Note: the PDK is modified. The flow below ran on ASAP7 with modified .lib files, in which the cells' delays, pin capacitances and power were randomly rescaled. The results are therefore not those of the original ASAP7. The other PDK files (.lef, .gds, wire RC) are unchanged.

File: src/rtl/ft245_model_pkg.sv
`default_nettype none
// ============================================================================
// Module   : ft245_model_pkg
// Purpose  : Shared types and constants for the FT245 device model.
//            Holds the read/write FSM state encodings and the bit positions
//            of the sticky error vector.
// Revision : 1.0 - initial release
// ============================================================================
package ft245_model_pkg;

  typedef enum logic [1:0] {
    R_IDLE  = 2'd0,
    R_WAIT  = 2'd1,
    R_DRIVE = 2'd2,
    R_PRE   = 2'd3
  } rd_state_t;

  typedef enum logic [1:0] {
    W_IDLE   = 2'd0,
    W_ACTIVE = 2'd1,
    W_PRE    = 2'd2
  } wr_state_t;

  localparam int ERR_RD_EMPTY = 0;
  localparam int ERR_WR_FULL  = 1;
  localparam int ERR_OVERLAP  = 2;

endpackage
`default_nettype wire

File: src/rtl/ft245_byte_fifo.sv
`default_nettype none
// ============================================================================
// Module   : ft245_byte_fifo
// Purpose  : Byte-wide synchronous FIFO with registered occupancy count.
// Ports    : clk, rst_n      - clock, asynchronous active-low reset
//            push_i, din_i   - write strobe and data
//            pop_i           - read strobe (head advances)
//            dout_o          - current head byte
//            full_o, empty_o - status derived from the occupancy count
//            level_o         - occupancy, 0..DEPTH
// Revision : 1.0 - initial release
// ============================================================================
module ft245_byte_fifo
  import ft245_model_pkg::*;
#(
  parameter int DEPTH = 16
) (
  input  logic                       clk,
  input  logic                       rst_n,
  input  logic                       push_i,
  input  logic [7:0]                 din_i,
  input  logic                       pop_i,
  output logic [7:0]                 dout_o,
  output logic                       full_o,
  output logic                       empty_o,
  output logic [$clog2(DEPTH+1)-1:0] level_o
);

  localparam int PW = $clog2(DEPTH);
  localparam int LW = $clog2(DEPTH + 1);

  logic [7:0]    mem_q [DEPTH];
  logic [PW-1:0] wptr_q;
  logic [PW-1:0] rptr_q;
  logic [LW-1:0] level_q;

  // Storage needs no reset; only pointers and count define validity.
  always_ff @(posedge clk) begin
    if (push_i) begin
      mem_q[wptr_q] <= din_i;
    end
  end

  // DEPTH is a power of two, so the pointers wrap on natural overflow.
  always_ff @(posedge clk or negedge rst_n) begin
    if (!rst_n) begin
      wptr_q  <= '0;
      rptr_q  <= '0;
      level_q <= '0;
    end else begin
      if (push_i) wptr_q <= wptr_q + 1'b1;
      if (pop_i)  rptr_q <= rptr_q + 1'b1;
      case ({push_i, pop_i})
        2'b10:   level_q <= level_q + 1'b1;
        2'b01:   level_q <= level_q - 1'b1;
        default: level_q <= level_q;
      endcase
    end
  end

  assign dout_o  = mem_q[rptr_q];
  assign full_o  = (level_q == LW'(DEPTH));
  assign empty_o = (level_q == '0);
  assign level_o = level_q;

endmodule
`default_nettype wire

File: config.mk
export PLATFORM = asap7
export DESIGN_NAME = ft245_byte_fifo
export DESIGN_NICKNAME = d
export VERILOG_FILES = /design/src/rtl/ft245_model_pkg.sv /design/src/rtl/ft245_byte_fifo.sv
export SDC_FILE = /design/constraint.sdc
export NUM_CORES = 1
export LEC_CHECK = 0
export BC_NLDM_LIB_FILES = /design/modified/asap7sc7p5t_AO_RVT_FF_nldm_211120.lib /design/modified/asap7sc7p5t_INVBUF_RVT_FF_nldm_220122.lib /design/modified/asap7sc7p5t_OA_RVT_FF_nldm_211120.lib /design/modified/asap7sc7p5t_SIMPLE_RVT_FF_nldm_211120.lib /design/modified/asap7sc7p5t_SEQ_RVT_FF_nldm_220123.lib
export CORE_AREA = 1 1 16.7 16.9
export CORNER = BC
export CTS_BUF_LIST = BUFx16f_ASAP7_75t_R
export CTS_CLUSTER_SIZE = 20
export DETAILED_ROUTE_END_ITERATION = 6
export DIE_AREA = 0 0 17.7 17.9
export DONT_BUFFER_PORTS = 1
export PLACE_DENSITY = 0.6
export SETUP_SLACK_MARGIN = 2.0
export SLEW_MARGIN = 15
export SYNTH_ARGS = -nofsm -noshare
export SYNTH_HDL_FRONTEND = slang
export SYNTH_SLANG_ARGS = --single-unit
File: constraint.sdc
# times in ps, capacitances in fF
create_clock -name clk -period 380 [get_ports clk]
set_clock_uncertainty 15 [all_clocks]
set_input_delay 76 -clock clk [delete_from_list [all_inputs] [get_ports clk]]
set_output_delay 76 -clock clk [all_outputs]
set_load 2 [all_outputs]
File: asap7_excerpts/config.mk
# From asap7/config.mk (excerpt)
# The design's config.mk overrides what is set with ?=.
export DONT_USE_CELLS          = *x1p*_ASAP7* *xp*_ASAP7*
export DONT_USE_CELLS          += SDF* ICG*
export MIN_ROUTING_LAYER       ?= M2
export MIN_CLK_ROUTING_LAYER   ?= M4
export MAX_ROUTING_LAYER       ?= M7
File: asap7_excerpts/tech.lef
# From asap7/lef/asap7_tech_1x_201209.lef (excerpt)
LAYER M1
  TYPE ROUTING ;
  DIRECTION VERTICAL ;
  PITCH 0.036 ;
  WIDTH 0.018 ;
END M1
LAYER M2
  TYPE ROUTING ;
  DIRECTION HORIZONTAL ;
  WIDTH 0.018 ;
  PITCH 0.045 0.036 ;
END M2
LAYER M3
  TYPE ROUTING ;
  DIRECTION VERTICAL ;
  PITCH 0.036 ;
  WIDTH 0.018 ;
END M3
LAYER M4
  TYPE ROUTING ;
  DIRECTION HORIZONTAL ;
  PITCH 0.048 ;
  WIDTH 0.024 ;
END M4
LAYER M5
  TYPE ROUTING ;
  DIRECTION VERTICAL ;
  PITCH 0.048 ;
  WIDTH 0.024 ;
END M5
LAYER M6
  TYPE ROUTING ;
  DIRECTION HORIZONTAL ;
  PITCH 0.064 ;
  WIDTH 0.032 ;
END M6
LAYER M7
  TYPE ROUTING ;
  DIRECTION VERTICAL ;
  PITCH 0.064 ;
  WIDTH 0.032 ;
  TYPE ROUTING ;
  DIRECTION VERTICAL ;
END M7
# From asap7/lef/asap7sc7p5t_28_R_1x_220121a.lef (excerpt)
SITE asap7sc7p5t
  CLASS CORE ;
  SIZE 0.054 BY 0.270 ;
END asap7sc7p5t
File: asap7_excerpts/setRC.tcl
# From asap7/setRC.tcl (excerpt)
# kohm/um and fF/um, for estimates until the routed wires are extracted.
set_layer_rc -layer M2 -resistance 4.62311E-02 -capacitance 1.84542E-01
set_layer_rc -layer M3 -resistance 3.63251E-02 -capacitance 1.53955E-01
set_layer_rc -layer M4 -resistance 2.03083E-02 -capacitance 1.89434E-01
set_layer_rc -layer M5 -resistance 1.93005E-02 -capacitance 1.71593E-01
set_layer_rc -layer M6 -resistance 1.18619E-02 -capacitance 1.76146E-01
set_layer_rc -layer M7 -resistance 1.25311E-02 -capacitance 1.47030E-01
set_wire_rc -signal -resistance 3.23151E-02 -capacitance 1.73323E-01
set_wire_rc -clock -resistance 5.13971E-02 -capacitance 1.44549E-01
File: asap7_excerpts/modified/cells.lib
/* modified .lib (not the original values) */
/* An excerpt, not the whole library; the values are the modified ones that the flow read. It holds,
   for a selection of cell families, the type with the most total area after synthesis (run 1). It
   also covers part of the worst setup path after layout (run 1). Delay tables are given for some
   arcs of that path, cut to the rows and columns near its slews and loads. Of an arc's conditions,
   only those that set its delay on the path are kept. Further tables are examples, with their first
   few index points only. Units and nominal conditions, the same in each file, are given once.
   Everything else is left out. */
/* /design/modified/asap7sc7p5t_AO_RVT_FF_nldm_211120.lib (modified) */
library (asap7sc7p5t_AO_RVT_FF_nldm_211120) {
  delay_model : table_lookup;
  capacitive_load_unit (1,ff);
  leakage_power_unit : "1pW";
  time_unit : "1ps";
  voltage_unit : "1V";
  input_threshold_pct_fall : 50;
  input_threshold_pct_rise : 50;
  nom_voltage : 0.77;
  output_threshold_pct_fall : 50;
  output_threshold_pct_rise : 50;
  slew_lower_threshold_pct_fall : 10;
  slew_lower_threshold_pct_rise : 10;
  slew_upper_threshold_pct_fall : 90;
  slew_upper_threshold_pct_rise : 90;
  lu_table_template (delay_template_7x7_x1) {
    variable_1 : input_net_transition;
    variable_2 : total_output_net_capacitance;
  }
  power_lut_template (power_template_7x7_x1) {
    variable_1 : input_transition_time;
    variable_2 : total_output_net_capacitance;
  }
  cell (AO21x1_ASAP7_75t_R) {
    area : 0.08748;
    leakage_power () {
      value : 76.274;
    }
    pin (Y) {
      direction : output;
      function : "(A1 * A2) + (B)";
      timing () {
        related_pin : "A1";
        timing_sense : positive_unate;
        timing_type : combinational;
        cell_rise (delay_template_7x7_x1) {
          index_1 ("5, 10, 20");
          index_2 ("0.72, 1.44, 2.88");
          values ( \
            "14.2744, 16.9077, 21.6244", \
            "15.2908, 17.9284, 22.6388", \
            "16.9736, 19.6594, 24.42" \
          );
        }
      }
      internal_power () {
        related_pin : "B";
        when : "(!A1 * !A2)";
        rise_power (power_template_7x7_x1) {
          index_1 ("5, 10, 20");
          index_2 ("0.72, 1.44, 2.88");
          values ( \
            "0.20802, 0.217806, 0.226293", \
            "0.198032, 0.206085, 0.214869", \
            "0.192184, 0.199483, 0.20876" \
          );
        }
      }
    }
    pin (A1) {
      direction : input;
      capacitance : 0.533207;
    }
    pin (A2) {
      direction : input;
      capacitance : 0.545389;
    }
    pin (B) {
      direction : input;
      capacitance : 0.545638;
    }
  }
}
/* /design/modified/asap7sc7p5t_INVBUF_RVT_FF_nldm_220122.lib (modified) */
library (asap7sc7p5t_INVBUF_RVT_FF_nldm_211120) {
  lu_table_template (delay_template_7x7_x1) {
    variable_1 : input_net_transition;
    variable_2 : total_output_net_capacitance;
  }
  cell (BUFx2_ASAP7_75t_R) {
    area : 0.0729;
    leakage_power () {
      value : 41.7497;
    }
    pin (Y) {
      direction : output;
      function : "A";
    }
    pin (A) {
      direction : input;
      capacitance : 0.461634;
    }
  }
  cell (BUFx6f_ASAP7_75t_R) {
    area : 0.1458;
    pin (Y) {
      direction : output;
      function : "A";
      timing () {
        related_pin : "A";
        timing_sense : positive_unate;
        timing_type : combinational;
        cell_rise (delay_template_7x7_x1) {
          index_1 ("10, 20, 40");
          index_2 ("11.52, 23.04, 46.08");
          values ( \
            "33.4996, 43.9081, 64.0285", \
            "38.4547, 48.9263, 69.0878", \
            "45.3919, 55.8598, 76.118" \
          );
        }
      }
    }
    pin (A) {
      direction : input;
      capacitance : 1.06653;
    }
  }
  cell (INVx1_ASAP7_75t_R) {
    area : 0.04374;
    leakage_power () {
      value : 19.8959;
    }
    pin (Y) {
      direction : output;
      function : "!A";
      timing () {
        related_pin : "A";
        timing_sense : negative_unate;
        timing_type : combinational;
        cell_rise (delay_template_7x7_x1) {
          index_1 ("5, 10");
          index_2 ("0.72, 1.44");
          values ( \
            "7.41321, 10.232", \
            "9.52282, 12.6323" \
          );
        }
      }
    }
    pin (A) {
      direction : input;
      capacitance : 0.444415;
    }
  }
}
/* /design/modified/asap7sc7p5t_OA_RVT_FF_nldm_211120.lib (modified) */
library (asap7sc7p5t_OA_RVT_FF_nldm_211120) {
  lu_table_template (delay_template_7x7_x1) {
    variable_1 : input_net_transition;
    variable_2 : total_output_net_capacitance;
  }
  cell (OA211x2_ASAP7_75t_R) {
    area : 0.11664;
    pin (Y) {
      direction : output;
      function : "(A1 * B * C) + (A2 * B * C)";
      timing () {
        related_pin : "C";
        timing_sense : positive_unate;
        timing_type : combinational;
        when : "(A1 * A2 * B)";
        cell_fall (delay_template_7x7_x1) {
          index_1 ("5, 10");
          index_2 ("1.44, 2.88");
          values ( \
            "55.6446, 61.5986", \
            "58.7747, 64.756" \
          );
        }
      }
    }
    pin (A1) {
      direction : input;
      capacitance : 0.416698;
    }
    pin (A2) {
      direction : input;
      capacitance : 0.439223;
    }
    pin (B) {
      direction : input;
      capacitance : 0.336503;
    }
    pin (C) {
      direction : input;
      capacitance : 0.344391;
    }
  }
  cell (OA21x2_ASAP7_75t_R) {
    area : 0.10206;
    leakage_power () {
      value : 62.7483;
    }
    pin (Y) {
      direction : output;
      function : "(A1 * B) + (A2 * B)";
    }
    pin (A1) {
      direction : input;
      capacitance : 0.476135;
    }
    pin (A2) {
      direction : input;
      capacitance : 0.499337;
    }
    pin (B) {
      direction : input;
      capacitance : 0.489967;
    }
  }
}
/* /design/modified/asap7sc7p5t_SIMPLE_RVT_FF_nldm_211120.lib (modified) */
library (asap7sc7p5t_SIMPLE_RVT_FF_nldm_250407) {
  lu_table_template (delay_template_7x7) {
    variable_1 : input_net_transition;
    variable_2 : total_output_net_capacitance;
  }
  power_lut_template (power_template_7x7) {
    variable_1 : input_transition_time;
    variable_2 : total_output_net_capacitance;
  }
  cell (AND2x2_ASAP7_75t_R) {
    area : 0.08748;
    cell_leakage_power : 55.7476;
    leakage_power () {
      value : 55.7476;
    }
    pin (Y) {
      direction : output;
      function : "(A * B)";
    }
    pin (A) {
      direction : input;
      capacitance : 0.395869;
    }
    pin (B) {
      direction : input;
      capacitance : 0.403908;
    }
  }
  cell (AND3x4_ASAP7_75t_R) {
    area : 0.20412;
    pin (Y) {
      direction : output;
      function : "(A * B * C)";
      timing () {
        related_pin : "A";
        timing_sense : positive_unate;
        timing_type : combinational;
        cell_fall (delay_template_7x7) {
          index_1 ("5, 10, 20");
          index_2 ("2.88, 5.76, 11.52");
          values ( \
            "25.8538, 29.6107, 35.8275", \
            "28.3782, 32.1065, 38.3496", \
            "33.4348, 37.157, 43.4057" \
          );
        }
      }
    }
    pin (A) {
      direction : input;
      capacitance : 0.759682;
    }
    pin (B) {
      direction : input;
      capacitance : 0.728497;
    }
    pin (C) {
      direction : input;
      capacitance : 0.753333;
    }
  }
  cell (FAx1_ASAP7_75t_R) {
    area : 0.20412;
    cell_leakage_power : 146.884;
    leakage_power () {
      value : 146.884;
    }
    pin (CON) {
      direction : output;
      function : "(!A * !B) + (!A * !CI) + (!B * !CI)";
      timing () {
        related_pin : "A";
        timing_sense : negative_unate;
        timing_type : combinational;
        cell_rise (delay_template_7x7) {
          index_1 ("5, 10, 20");
          index_2 ("0.72, 1.44");
          values ( \
            "21.9119, 27.8086", \
            "24.0246, 29.9411", \
            "27.8894, 33.8055" \
          );
        }
      }
    }
    pin (SN) {
      direction : output;
      function : "(A * B * !CI) + (A * !B * CI) + (!A * B * CI) + (!A * !B * !CI)";
    }
    pin (A) {
      direction : input;
      capacitance : 1.51203;
    }
    pin (B) {
      direction : input;
      capacitance : 1.65907;
    }
    pin (CI) {
      direction : input;
      capacitance : 1.22195;
    }
  }
  cell (NAND2x1_ASAP7_75t_R) {
    area : 0.08748;
    cell_leakage_power : 38.7021;
    leakage_power () {
      value : 38.7021;
    }
    pin (Y) {
      direction : output;
      function : "(!A) + (!B)";
      timing () {
        related_pin : "B";
        timing_sense : negative_unate;
        timing_type : combinational;
        cell_fall (delay_template_7x7) {
          index_1 ("10, 20");
          index_2 ("0.72, 1.44");
          values ( \
            "6.77391, 8.77107", \
            "8.20385, 10.855" \
          );
        }
      }
    }
    pin (A) {
      direction : input;
      capacitance : 0.917133;
    }
    pin (B) {
      direction : input;
      capacitance : 0.918467;
    }
  }
  cell (NOR2x1_ASAP7_75t_R) {
    area : 0.08748;
    cell_leakage_power : 38.992;
    leakage_power () {
      value : 38.992;
    }
    pin (Y) {
      direction : output;
      function : "(!A * !B)";
      timing () {
        related_pin : "A";
        timing_sense : negative_unate;
        timing_type : combinational;
        cell_rise (delay_template_7x7) {
          index_1 ("5, 10, 20");
          index_2 ("0.72, 1.44");
          values ( \
            "10.228, 13.0756", \
            "12.0652, 15.0037", \
            "14.432, 17.9356" \
          );
        }
      }
      internal_power () {
        related_pin : "B";
        rise_power (power_template_7x7) {
          index_1 ("5, 10");
          index_2 ("0.72, 1.44");
          values ( \
            "0.879993, 0.90033", \
            "0.857383, 0.874248" \
          );
        }
      }
    }
    pin (A) {
      direction : input;
      capacitance : 0.795291;
    }
    pin (B) {
      direction : input;
      capacitance : 0.806059;
    }
  }
  cell (OR3x1_ASAP7_75t_R) {
    area : 0.08748;
    cell_leakage_power : 61.8857;
    leakage_power () {
      value : 61.8857;
    }
    pin (Y) {
      direction : output;
      function : "(A) + (B) + (C)";
    }
    pin (A) {
      direction : input;
      capacitance : 0.516419;
    }
    pin (B) {
      direction : input;
      capacitance : 0.484418;
    }
    pin (C) {
      direction : input;
      capacitance : 0.510552;
    }
  }
  cell (OR5x1_ASAP7_75t_R) {
    area : 0.11664;
    pin (Y) {
      direction : output;
      function : "(A) + (B) + (C) + (D) + (E)";
      timing () {
        related_pin : "B";
        timing_sense : positive_unate;
        timing_type : combinational;
        cell_fall (delay_template_7x7) {
          index_1 ("10, 20");
          index_2 ("0.72, 1.44, 2.88");
          values ( \
            "41.4343, 46.0313, 53.5046", \
            "44.4361, 49.037, 56.4897" \
          );
        }
      }
    }
    pin (A) {
      direction : input;
      capacitance : 0.448199;
    }
    pin (B) {
      direction : input;
      capacitance : 0.412758;
    }
    pin (C) {
      direction : input;
      capacitance : 0.411174;
    }
    pin (D) {
      direction : input;
      capacitance : 0.411495;
    }
    pin (E) {
      direction : input;
      capacitance : 0.443703;
    }
  }
  cell (TIEHIx1_ASAP7_75t_R) {
    area : 0.04374;
    cell_leakage_power : 0.761064;
    leakage_power () {
      value : 0.761064;
    }
    pin (H) {
      direction : output;
      function : "1";
    }
  }
  cell (XNOR2x2_ASAP7_75t_R) {
    area : 0.16038;
    cell_leakage_power : 98.7936;
    leakage_power () {
      value : 98.7936;
    }
    pin (Y) {
      direction : output;
      function : "(A * B) + (!A * !B)";
      timing () {
        related_pin : "A";
        timing_sense : non_unate;
        timing_type : combinational;
        cell_rise (delay_template_7x7) {
          index_1 ("5, 10");
          index_2 ("1.44, 2.88");
          values ( \
            "40.0191, 44.3952", \
            "42.2491, 46.6356" \
          );
        }
      }
    }
    pin (A) {
      direction : input;
      capacitance : 0.779213;
    }
    pin (B) {
      direction : input;
      capacitance : 0.730325;
    }
  }
}
/* /design/modified/asap7sc7p5t_SEQ_RVT_FF_nldm_220123.lib (modified) */
library (asap7sc7p5t_SEQ_RVT_FF_nldm_220123) {
  lu_table_template (delay_template_7x7) {
    variable_1 : input_net_transition;
    variable_2 : total_output_net_capacitance;
  }
  power_lut_template (passive_power_template_7x1) {
    variable_1 : input_transition_time;
  }
  cell (DFFASRHQNx1_ASAP7_75t_R) {
    area : 0.37908;
    pin (QN) {
      direction : output;
      function : "IQN";
      timing () {
        related_pin : "CLK";
        timing_sense : non_unate;
        timing_type : rising_edge;
        cell_rise (delay_template_7x7) {
          index_1 ("10, 20, 40");
          index_2 ("1.44, 2.88");
          values ( \
            "58.3814, 66.4884", \
            "62.1458, 70.2521", \
            "67.6039, 75.7125" \
          );
        }
      }
    }
    pin (CLK) {
      direction : input;
      capacitance : 0.407553;
    }
    pin (D) {
      direction : input;
      capacitance : 0.504977;
    }
    pin (RESETN) {
      direction : input;
      capacitance : 0.650356;
    }
    pin (SETN) {
      direction : input;
      capacitance : 0.943213;
    }
    ff (IQN,IQNN) {
      clear : "!SETN";
      clocked_on : "CLK";
      next_state : "!D";
      preset : "!RESETN";
    }
  }
  cell (DFFHQNx1_ASAP7_75t_R) {
    area : 0.2916;
    leakage_power () {
      value : 70.8281;
    }
    pin (QN) {
      direction : output;
      function : "IQN";
    }
    pin (CLK) {
      direction : input;
      capacitance : 0.422828;
      internal_power () {
        when : "(!D * !QN)";
        fall_power (passive_power_template_7x1) {
          index_1 ("5, 10, 20");
          values ( \
            "1.01461, 1.00642, 0.999135" \
          );
        }
      }
    }
    pin (D) {
      direction : input;
      capacitance : 0.503293;
    }
    ff (IQN,IQNN) {
      clocked_on : "CLK";
      next_state : "!D";
    }
  }
}
(results with the modified .lib)
Use of the excerpt's cells after synthesis (run 1)
Cells by type
  DFFHQNx1: count 128, area of all instances 37.325 um2
  AO21x1: count 135, area of all instances 11.810 um2
  NOR2x1: count 96, area of all instances 8.398 um2
  NAND2x1: count 60, area of all instances 5.249 um2
  AND2x2: count 57, area of all instances 4.986 um2
  DFFASRHQNx1: count 13, area of all instances 4.928 um2
  OA21x2: count 43, area of all instances 4.389 um2
  BUFx2: count 27, area of all instances 1.968 um2
  OA211x2: count 16, area of all instances 1.866 um2
  XNOR2x2: count 10, area of all instances 1.604 um2
  INVx1: count 30, area of all instances 1.312 um2
  BUFx6f: count 5, area of all instances 0.729 um2
  OR3x1: count 7, area of all instances 0.612 um2
  OR5x1: count 3, area of all instances 0.350 um2
  FAx1: count 1, area of all instances 0.204 um2
  TIEHIx1: count 1, area of all instances 0.044 um2
  types not in the excerpt (13): count 97, area of all instances 10.658 um2
  total: count 729, area of all instances 96.432 um2

Worst setup path after layout (run 1), arc by arc
With extracted wires. A load is pins plus wire; the timer also models wire resistance, so a delay can differ from the table's value at that load.
Launch
  path type: reg2out
  launch clock arrival: 87.6 ps
Arcs
  DFFASRHQNx1: pins CLK to QN, edge in and out rise to rise, wire delay to the input 0.0 ps, slew at the input 16.6 ps, fanout 2, output load 1.78 fF, arc delay 62.7 ps, arrival at the output 150.3 ps
  BUFx6f: pins A to Y, edge in and out rise to rise, wire delay to the input 0.1 ps, slew at the input 28.7 ps, fanout 7, output load 13.06 fF, arc delay 42.1 ps, arrival at the output 192.5 ps
  BUFx12f: pins A to Y, edge in and out rise to rise, wire delay to the input 0.8 ps, slew at the input 33.9 ps, fanout 5, output load 3.70 fF, arc delay 33.7 ps, arrival at the output 227.0 ps
  NAND2x1: pins B to Y, edge in and out rise to fall, wire delay to the input 0.4 ps, slew at the input 12.7 ps, fanout 1, output load 0.45 fF, arc delay 6.3 ps, arrival at the output 233.7 ps
  OA211x2: pins C to Y, edge in and out fall to fall, wire delay to the input 0.0 ps, slew at the input 8.5 ps, fanout 1, output load 0.49 fF, arc delay 53.9 ps, arrival at the output 287.7 ps
  OR5x1: pins B to Y, edge in and out fall to fall, wire delay to the input 0.0 ps, slew at the input 18.5 ps, fanout 1, output load 1.14 fF, arc delay 46.6 ps, arrival at the output 334.3 ps
  AND3x4: pins A to Y, edge in and out fall to fall, wire delay to the input 0.2 ps, slew at the input 19.9 ps, fanout 1, output load 3.14 fF, arc delay 33.4 ps, arrival at the output 367.9 ps
End of the path
  data arrival time: 369.0 ps
  required time: 289.0 ps
  path slack: -80.0 ps

(results with the modified .lib)
==> flow_metrics.env, run 1 <==
export IMPL_dieArea_um2=317
export IMPL_first_pass_iters=3
export IMPL_synth_cell_type_count=29
export IMPL_dpl_hpwl_um=1280
export IMPL_yosys_area_top_type="DFFHQNx1"
export IMPL_coreArea_um2=245
export IMPL_yosys_warnings=1
export IMPL_grt_first_pass_wirelength_um=3000
export IMPL_rows=58
export IMPL_nFillCells=1145
export IMPL_synth_area_um2=96.4
export IMPL_ir_drop_mv=12.6
export IMPL_status="finished with violations"
export IMPL_max_slew_margin=0.527
export IMPL_synth_top_area_frac=0.387
export IMPL_vias=6214
export IMPL_routed_wl_um=1930
export IMPL_power_total_w=0.00450
export IMPL_synth_area_top_cells="DFFHQNx1 39%, AO21x1 12%, NOR2x1 8.7%, NAND2x1 5.4%, AND2x2 5.2%"
export IMPL_grt_pass1_vias=5705
export IMPL_grt_use_total=0.0743
export IMPL_first_iter_violations=108
export IMPL_use_m4=0.0284
export IMPL_clkLatencyLatePin_ps=89
export IMPL_cts_buffer_depth=2
export IMPL_avgViaCountPerCell=7.15
export IMPL_power_density_mw_per_mm2=42300
export IMPL_end_kind="output pin"
export IMPL_crit_path_max_fanout=7
export IMPL_crit_required_ps=289
export IMPL_diodes=0
export IMPL_start_util=0.393
export IMPL_rsz0062_at_grt="true"
export IMPL_dp_slack_ps=10.4
export IMPL_tritoncts="built"
export IMPL_die_height_um=17.9
export IMPL_max_stage_delay_ps=63
export IMPL_synth_area_per_cell_um2=0.132
export IMPL_drc=0
export IMPL_setup_tns_final_ps=-586
export IMPL_multi_input_area_um2=47.5
export IMPL_layout_drive_gt1_share=0.270
export IMPL_area_growth_pct=10.1
export IMPL_arrival_ps=369
export IMPL_grt_overflow=0
export IMPL_fmax_mhz=2170
export IMPL_ys_seq_area_frac=0.438
export IMPL_gp_congestion=0.560
export IMPL_die_w_um=17.7
export IMPL_top_level_ports=27
export IMPL_cts_sinks=141
export IMPL_clk_pin_slew_ps=18
export IMPL_finalMaxSlewViolations=0
export IMPL_critPathSlowestCell="DFFASRHQNx1"
export IMPL_ant_nets=0
export IMPL_grt_use_m2=0.177
export IMPL_synth_seq_cells=141
export IMPL_crit_path_start_kind="flip-flop"
export IMPL_root_buffer="BUFx16f"
export IMPL_period_needed_ps=460
export IMPL_cts_htree_levels=4
export IMPL_hold_viol_final=0
export IMPL_finalSetupViolCount=8
export IMPL_maxCapViolations=0
export IMPL_worstPathCellList="BUFx6f > BUFx12f > NAND2x1 > OA211x2 > OR5x1 > AND3x4"
export IMPL_wl_per_cell_um=2.22
export IMPL_hold_path_class="in -> reg"
export IMPL_portBuffers=0
export IMPL_cts_made_buffers=17
export IMPL_regArea_um2=42.3
export IMPL_stdcell_area_um2=106
export IMPL_period_share=1.21
export IMPL_dpl_cell_area_um2=96.2
export IMPL_violations="setup timing"
export IMPL_grt_start_max_net_pins=41
export IMPL_power_leakage_nw=39.5
export IMPL_busiest_layer="M2"
export IMPL_final_setup_worst_slack_ps=-80.0
export IMPL_path_class="reg -> out"
export IMPL_nNetsFinal=753
export IMPL_syn_inst=729
export IMPL_worst_pin_slew_ps=151
export IMPL_gr_usage_m3=0.144
-- worst max-delay path, delay by kind of cell (launching register included) --
family	cells	cell delay [ps]
flip-flops	1	63
buffers and inverters	2	76
AND/OR/NAND/NOR	3	86
AO/OA/AOI/OAI	1	54
-- logic make-up (layout without fill, tap and decap cells) --
family,Yosys count,after routing,synth area share
xor+xnor,11,11,0.0183
buf+inv,91,103,0.0723
fa+ha+maj,1,1,0.00212
compound gates,231,231,0.238
flops,141,141,0.438
other cells,1,13,0.000454
simple gates,253,253,0.231
-- cell usage in the layout, fill, tap and decap left out, drive strengths merged --
cell type / instances
AND2: 57
AND3: 25
AND4: 2
AO21: 135
AO22: 12
AO32: 1
AOI21: 12
AOI22: 12
BUF: 54
DFFASRHQN: 13
DFFHQN: 128
FA: 1
INV: 49
NAND2: 60
NOR2: 96
OA21: 43
OA211: 16
OR3: 7
OR4: 3
OR5: 3
TIEHI: 13
XNOR2: 10
XOR2: 1
-- path summary, 6_finish.rpt --
path | from | endpoint | slack [ps] | cells past startpoint
min reg2reg | mem_q[15][3] | mem_q[15][3] | 32 | 1
max reg2reg | wptr_q[0] | mem_q[12][6] | 53 | 3
max | rptr_q[0] | dout_o[4] | -80 | 6
max in group asynchronous | rst_n | level_o[3] | 249 | 4
min | pop_i | level_o[2] | 7 | 3
min in group asynchronous | rst_n | level_o[1] | 27 | 3
-- registers in the layout, indices dropped and copies added (netlist names) --
name / count
level_o: 5
mem_q: 128
rptr_q: 4
wptr_q: 4
-- timing repair --
| item | in CTS | in global routing |
|---|---|---|
| cloned | 4 | 1 |
| setup endpoints to repair | 8 | 8 |
| resized for setup | 17 | 10 |
| pin swaps | 6 | 4 |
| hold buffers | 14 | 0 |
| hold endpoints to repair | 145 | 0 |
| setup buffers | 4 | 2 |
-- cell usage after synthesis, drive strengths merged --
library cell  count
AO22             12
TIEHI             1
OR5               3
BUF              58
OA211            16
AO21            135
OR4               3
AND4              2
OR3               7
DFFASRHQN        13
FA                1
OA21             43
AOI21            12
AOI22            12
XNOR2            10
NOR2             96
XOR2              1
INV              33
AND3             25
NAND2            60
AND2             57
AO32              1
DFFHQN          128
-- report_power, final --
| group | leakage, nW | internal [W] | switching (W) |
|---|---|---|---|
| combinational | 26.6 | 0.00123 | 0.000573 |
| clock | 3.17 | 0.000769 | 0.000223 |
| sequential | 9.67 | 0.00151 | 0.000189 |
-- per-layer routing --
metal | routed length (µm) | part of all wire | vias to the layer above
M1 | - | - | 2437
M2 | 827 | 0.43 | 3468
M3 | 913 | 0.47 | 287
M4 | 168 | 0.087 | 22
M5 | 19 | 0.0098 | 0
M6 | 0 | 0 | 0
M7 | 0 | 0 | -
-- area by class of cell --
class | instances | area share
Timing Repair inverter | 1 | 0.000824
Multi-Input combinational cell | 496 | 0.447
Clock inverter | 15 | 0.0111
Clock buffer | 17 | 0.0514
Sequential cell | 141 | 0.398
Tap cell | 116 | 0.0319
Timing Repair Buffer | 37 | 0.0395
Inverter | 33 | 0.0147
Tie cell | 13 | 0.00535
-- per-stage QoR --
step	util	cells	hold slack [ps]
finish	0.433	869	6.84
global route	0.433	869	5.61
CTS	0.429	866	2.55
global placement	0.392	812	32.0
detailed placement	0.392	812	31.9
floorplan	-	741	30.4
Power figures use the tool's default switching activity.
==> run 2, diff against run 1 <==
- GPL_ROUTABILITY_DRIVEN: default -> 0
- RECOVER_POWER: default -> 25
(results with the modified .lib)
==> run 2 against run 1 <==
Against the previous run:
- the flow still finishes with violations (setup timing)
- die area is the same
- non-clock buffer count is the same
- worst hold slack is the same
- via count is the same
- combinational power is essentially flat
- sequential cell count is the same
- sequential power is essentially flat
- routed wire length is the same
- utilization is essentially flat
- maximum frequency is the same
- clock power is essentially flat
- global-route usage is the same
==> flow_metrics.env, run 2 (synthesis results as in run 1) <==
export IMPL_ant_nets=0
export IMPL_portBuffers=0
export IMPL_finalMaxSlewViolations=0
export IMPL_diodes=0
export IMPL_drc=0
export IMPL_top_register="mem_q"
export IMPL_gr_usage_m3=0.144
export IMPL_dpl_cell_area_um2=96.2
export IMPL_grt_pass1_vias=5705
export IMPL_layout_common_cells="132 x AO21x1, 128 x DFFHQNx1, 96 x NOR2x1, 60 x NAND2x1, 54 x AND2x2"
export IMPL_crit_path_max_fanout=7
export IMPL_path_class="reg -> out"
export IMPL_use_m4=0.0284
export IMPL_crit_buf_inv=2
export IMPL_die_w_um=17.7
export IMPL_layout_commonest_cell="AO21x1"
export IMPL_dieArea_um2=317
export IMPL_ir_drop_mv=12.6
export IMPL_first_iter_violations=108
export IMPL_wl_per_cell_um=2.22
export IMPL_critPathSlowestCell="DFFASRHQNx1"
export IMPL_power_density_mw_per_mm2=42300
export IMPL_routed_wl_um=1930
export IMPL_clk_pin_slew_ps=18
export IMPL_layout_drive_gt1_share=0.268
export IMPL_stdcell_area_um2=106
export IMPL_cts_buffer_depth=2
export IMPL_end_kind="output pin"
export IMPL_rsz0062_at_grt="true"
export IMPL_multi_input_area_um2=47.5
export IMPL_r2r_end="mem_q[5][3]"
export IMPL_cts_made_buffers=17
export IMPL_min_delay_start="pop_i"
export IMPL_rrSetupSlack_ps=38
export IMPL_busiest_layer="M2"
export IMPL_final_setup_worst_slack_ps=-80.0
export IMPL_max_stage_delay_ps=63
export IMPL_crit_path_start_kind="flip-flop"
export IMPL_grt_first_pass_wirelength_um=3000
export IMPL_area_growth_pct=10.1
export IMPL_worstPathCellList="BUFx6f > BUFx12f > NAND2x1 > OA211x2 > OR5x1 > AND3x4"
export IMPL_cts_htree_levels=4
export IMPL_hold_path_class="in -> reg"
export IMPL_period_share=1.21
export IMPL_grt_overflow=0
export IMPL_violations="setup timing"
export IMPL_vias=6214
export IMPL_rows=58
export IMPL_hold_viol_final=0
export IMPL_largest_reg_flops=128
export IMPL_avgViaCountPerCell=7.15
export IMPL_crit_family="simple AND/OR/NAND/NOR gates"
export IMPL_top_level_ports=27
export IMPL_tritoncts="built"
export IMPL_max_slew_margin=0.527
export IMPL_maxCapViolations=0
export IMPL_status="finished with violations"
export IMPL_hold_depth=3
export IMPL_first_pass_iters=3
export IMPL_dpl_hpwl_um=1280
export IMPL_nNetsFinal=753
export IMPL_period_needed_ps=460
export IMPL_arrival_ps=369
export IMPL_start_util=0.393
export IMPL_nFillCells=1146
export IMPL_regArea_um2=42.3
export IMPL_grt_use_total=0.0743
export IMPL_grt_use_m2=0.177
export IMPL_clkLatencyLatePin_ps=89
export IMPL_power_leakage_nw=39.4
export IMPL_grt_start_max_net_pins=41
export IMPL_coreArea_um2=245
export IMPL_crit_required_ps=289
export IMPL_utilization=0.433
export IMPL_die_height_um=17.9
export IMPL_finalSetupViolCount=8
export IMPL_fmax_mhz=2170
export IMPL_timing_rr_start="wptr_q[3]"
export IMPL_holdPathEnd="level_o[2]"
export IMPL_r2r_cells=3
export IMPL_root_buffer="BUFx16f"
export IMPL_worst_pin_slew_ps=151
export IMPL_cts_sinks=141
[run 2: area by class of cell]
| cell class | count | share of cell area |
|---|---|---|
| flip-flops and latches | 141 | 0.398 |
| repair inverters | 1 | 0.000824 |
| inverters | 33 | 0.0146 |
| clock buffers | 17 | 0.0514 |
| tie cells | 13 | 0.00536 |
| well taps | 116 | 0.0319 |
| multi-input cells | 496 | 0.447 |
| repair buffers | 37 | 0.0394 |
| clock inverters | 15 | 0.0111 |
[run 2: repair_timing]
action / 4_1_cts / 5_1_grt
cloned: 4 / 1
pin swaps: 6 / 4
setup buffers: 4 / 2
hold buffers: 14 / 0
gates resized for setup: 17 / 10
endpoints found under the setup margin: 8 / 8
endpoints found under the hold margin: 145 / 0
[run 2: worst max-delay path by stage]
stage                    from        end  slack, ps  cells past startpoint
global route        rptr_q[1]  dout_o[4]        -91                      4
detailed placement  rptr_q[0]  dout_o[4]         10                      4
floorplan           rptr_q[0]  dout_o[5]         27                      6
finish              rptr_q[0]  dout_o[4]        -80                      6
CTS                 rptr_q[0]  dout_o[4]        -81                      6
global placement    rptr_q[0]  dout_o[4]         13                      4
[run 2: report_power, final]
group	leakage [nW]	switching, W	total (W)	internal [W]
combinational	26.6	0.000573	0.00180	0.00123
sequential	9.67	0.000189	0.00170	0.00151
clock	3.17	0.000223	0.000992	0.000769
[run 2: through the flow]
step           setup TNS, ps  hold slack, ps  setup WS, ps  total power [W]  instances
3_5_place_dp               0            31.9          10.4          0.00337        812
2_1_floorplan              0            30.4          26.7          0.00327        741
3_3_place_gp               0            32.0          12.9          0.00336        812
4_1_cts                 -584            2.55         -80.8          0.00445        866
5_1_grt                 -674            5.61         -91.0          0.00461        869
6_report                -586            6.84         -80.0          0.00449        869
[run 2: tightest hold or removal path: cells and delay by family]
kind / cells / cell delay (ps)
AND/OR/NAND/NOR: 2 / 19
XOR/XNOR: 1 / 34
[run 2: layer usage]
metal,wire length (µm),part of all wire,vias up
M1,-,-,2437
M2,827,0.43,3468
M3,913,0.47,287
M4,168,0.087,22
M5,19,0.0098,0
M6,0,0,0
M7,0,0,-
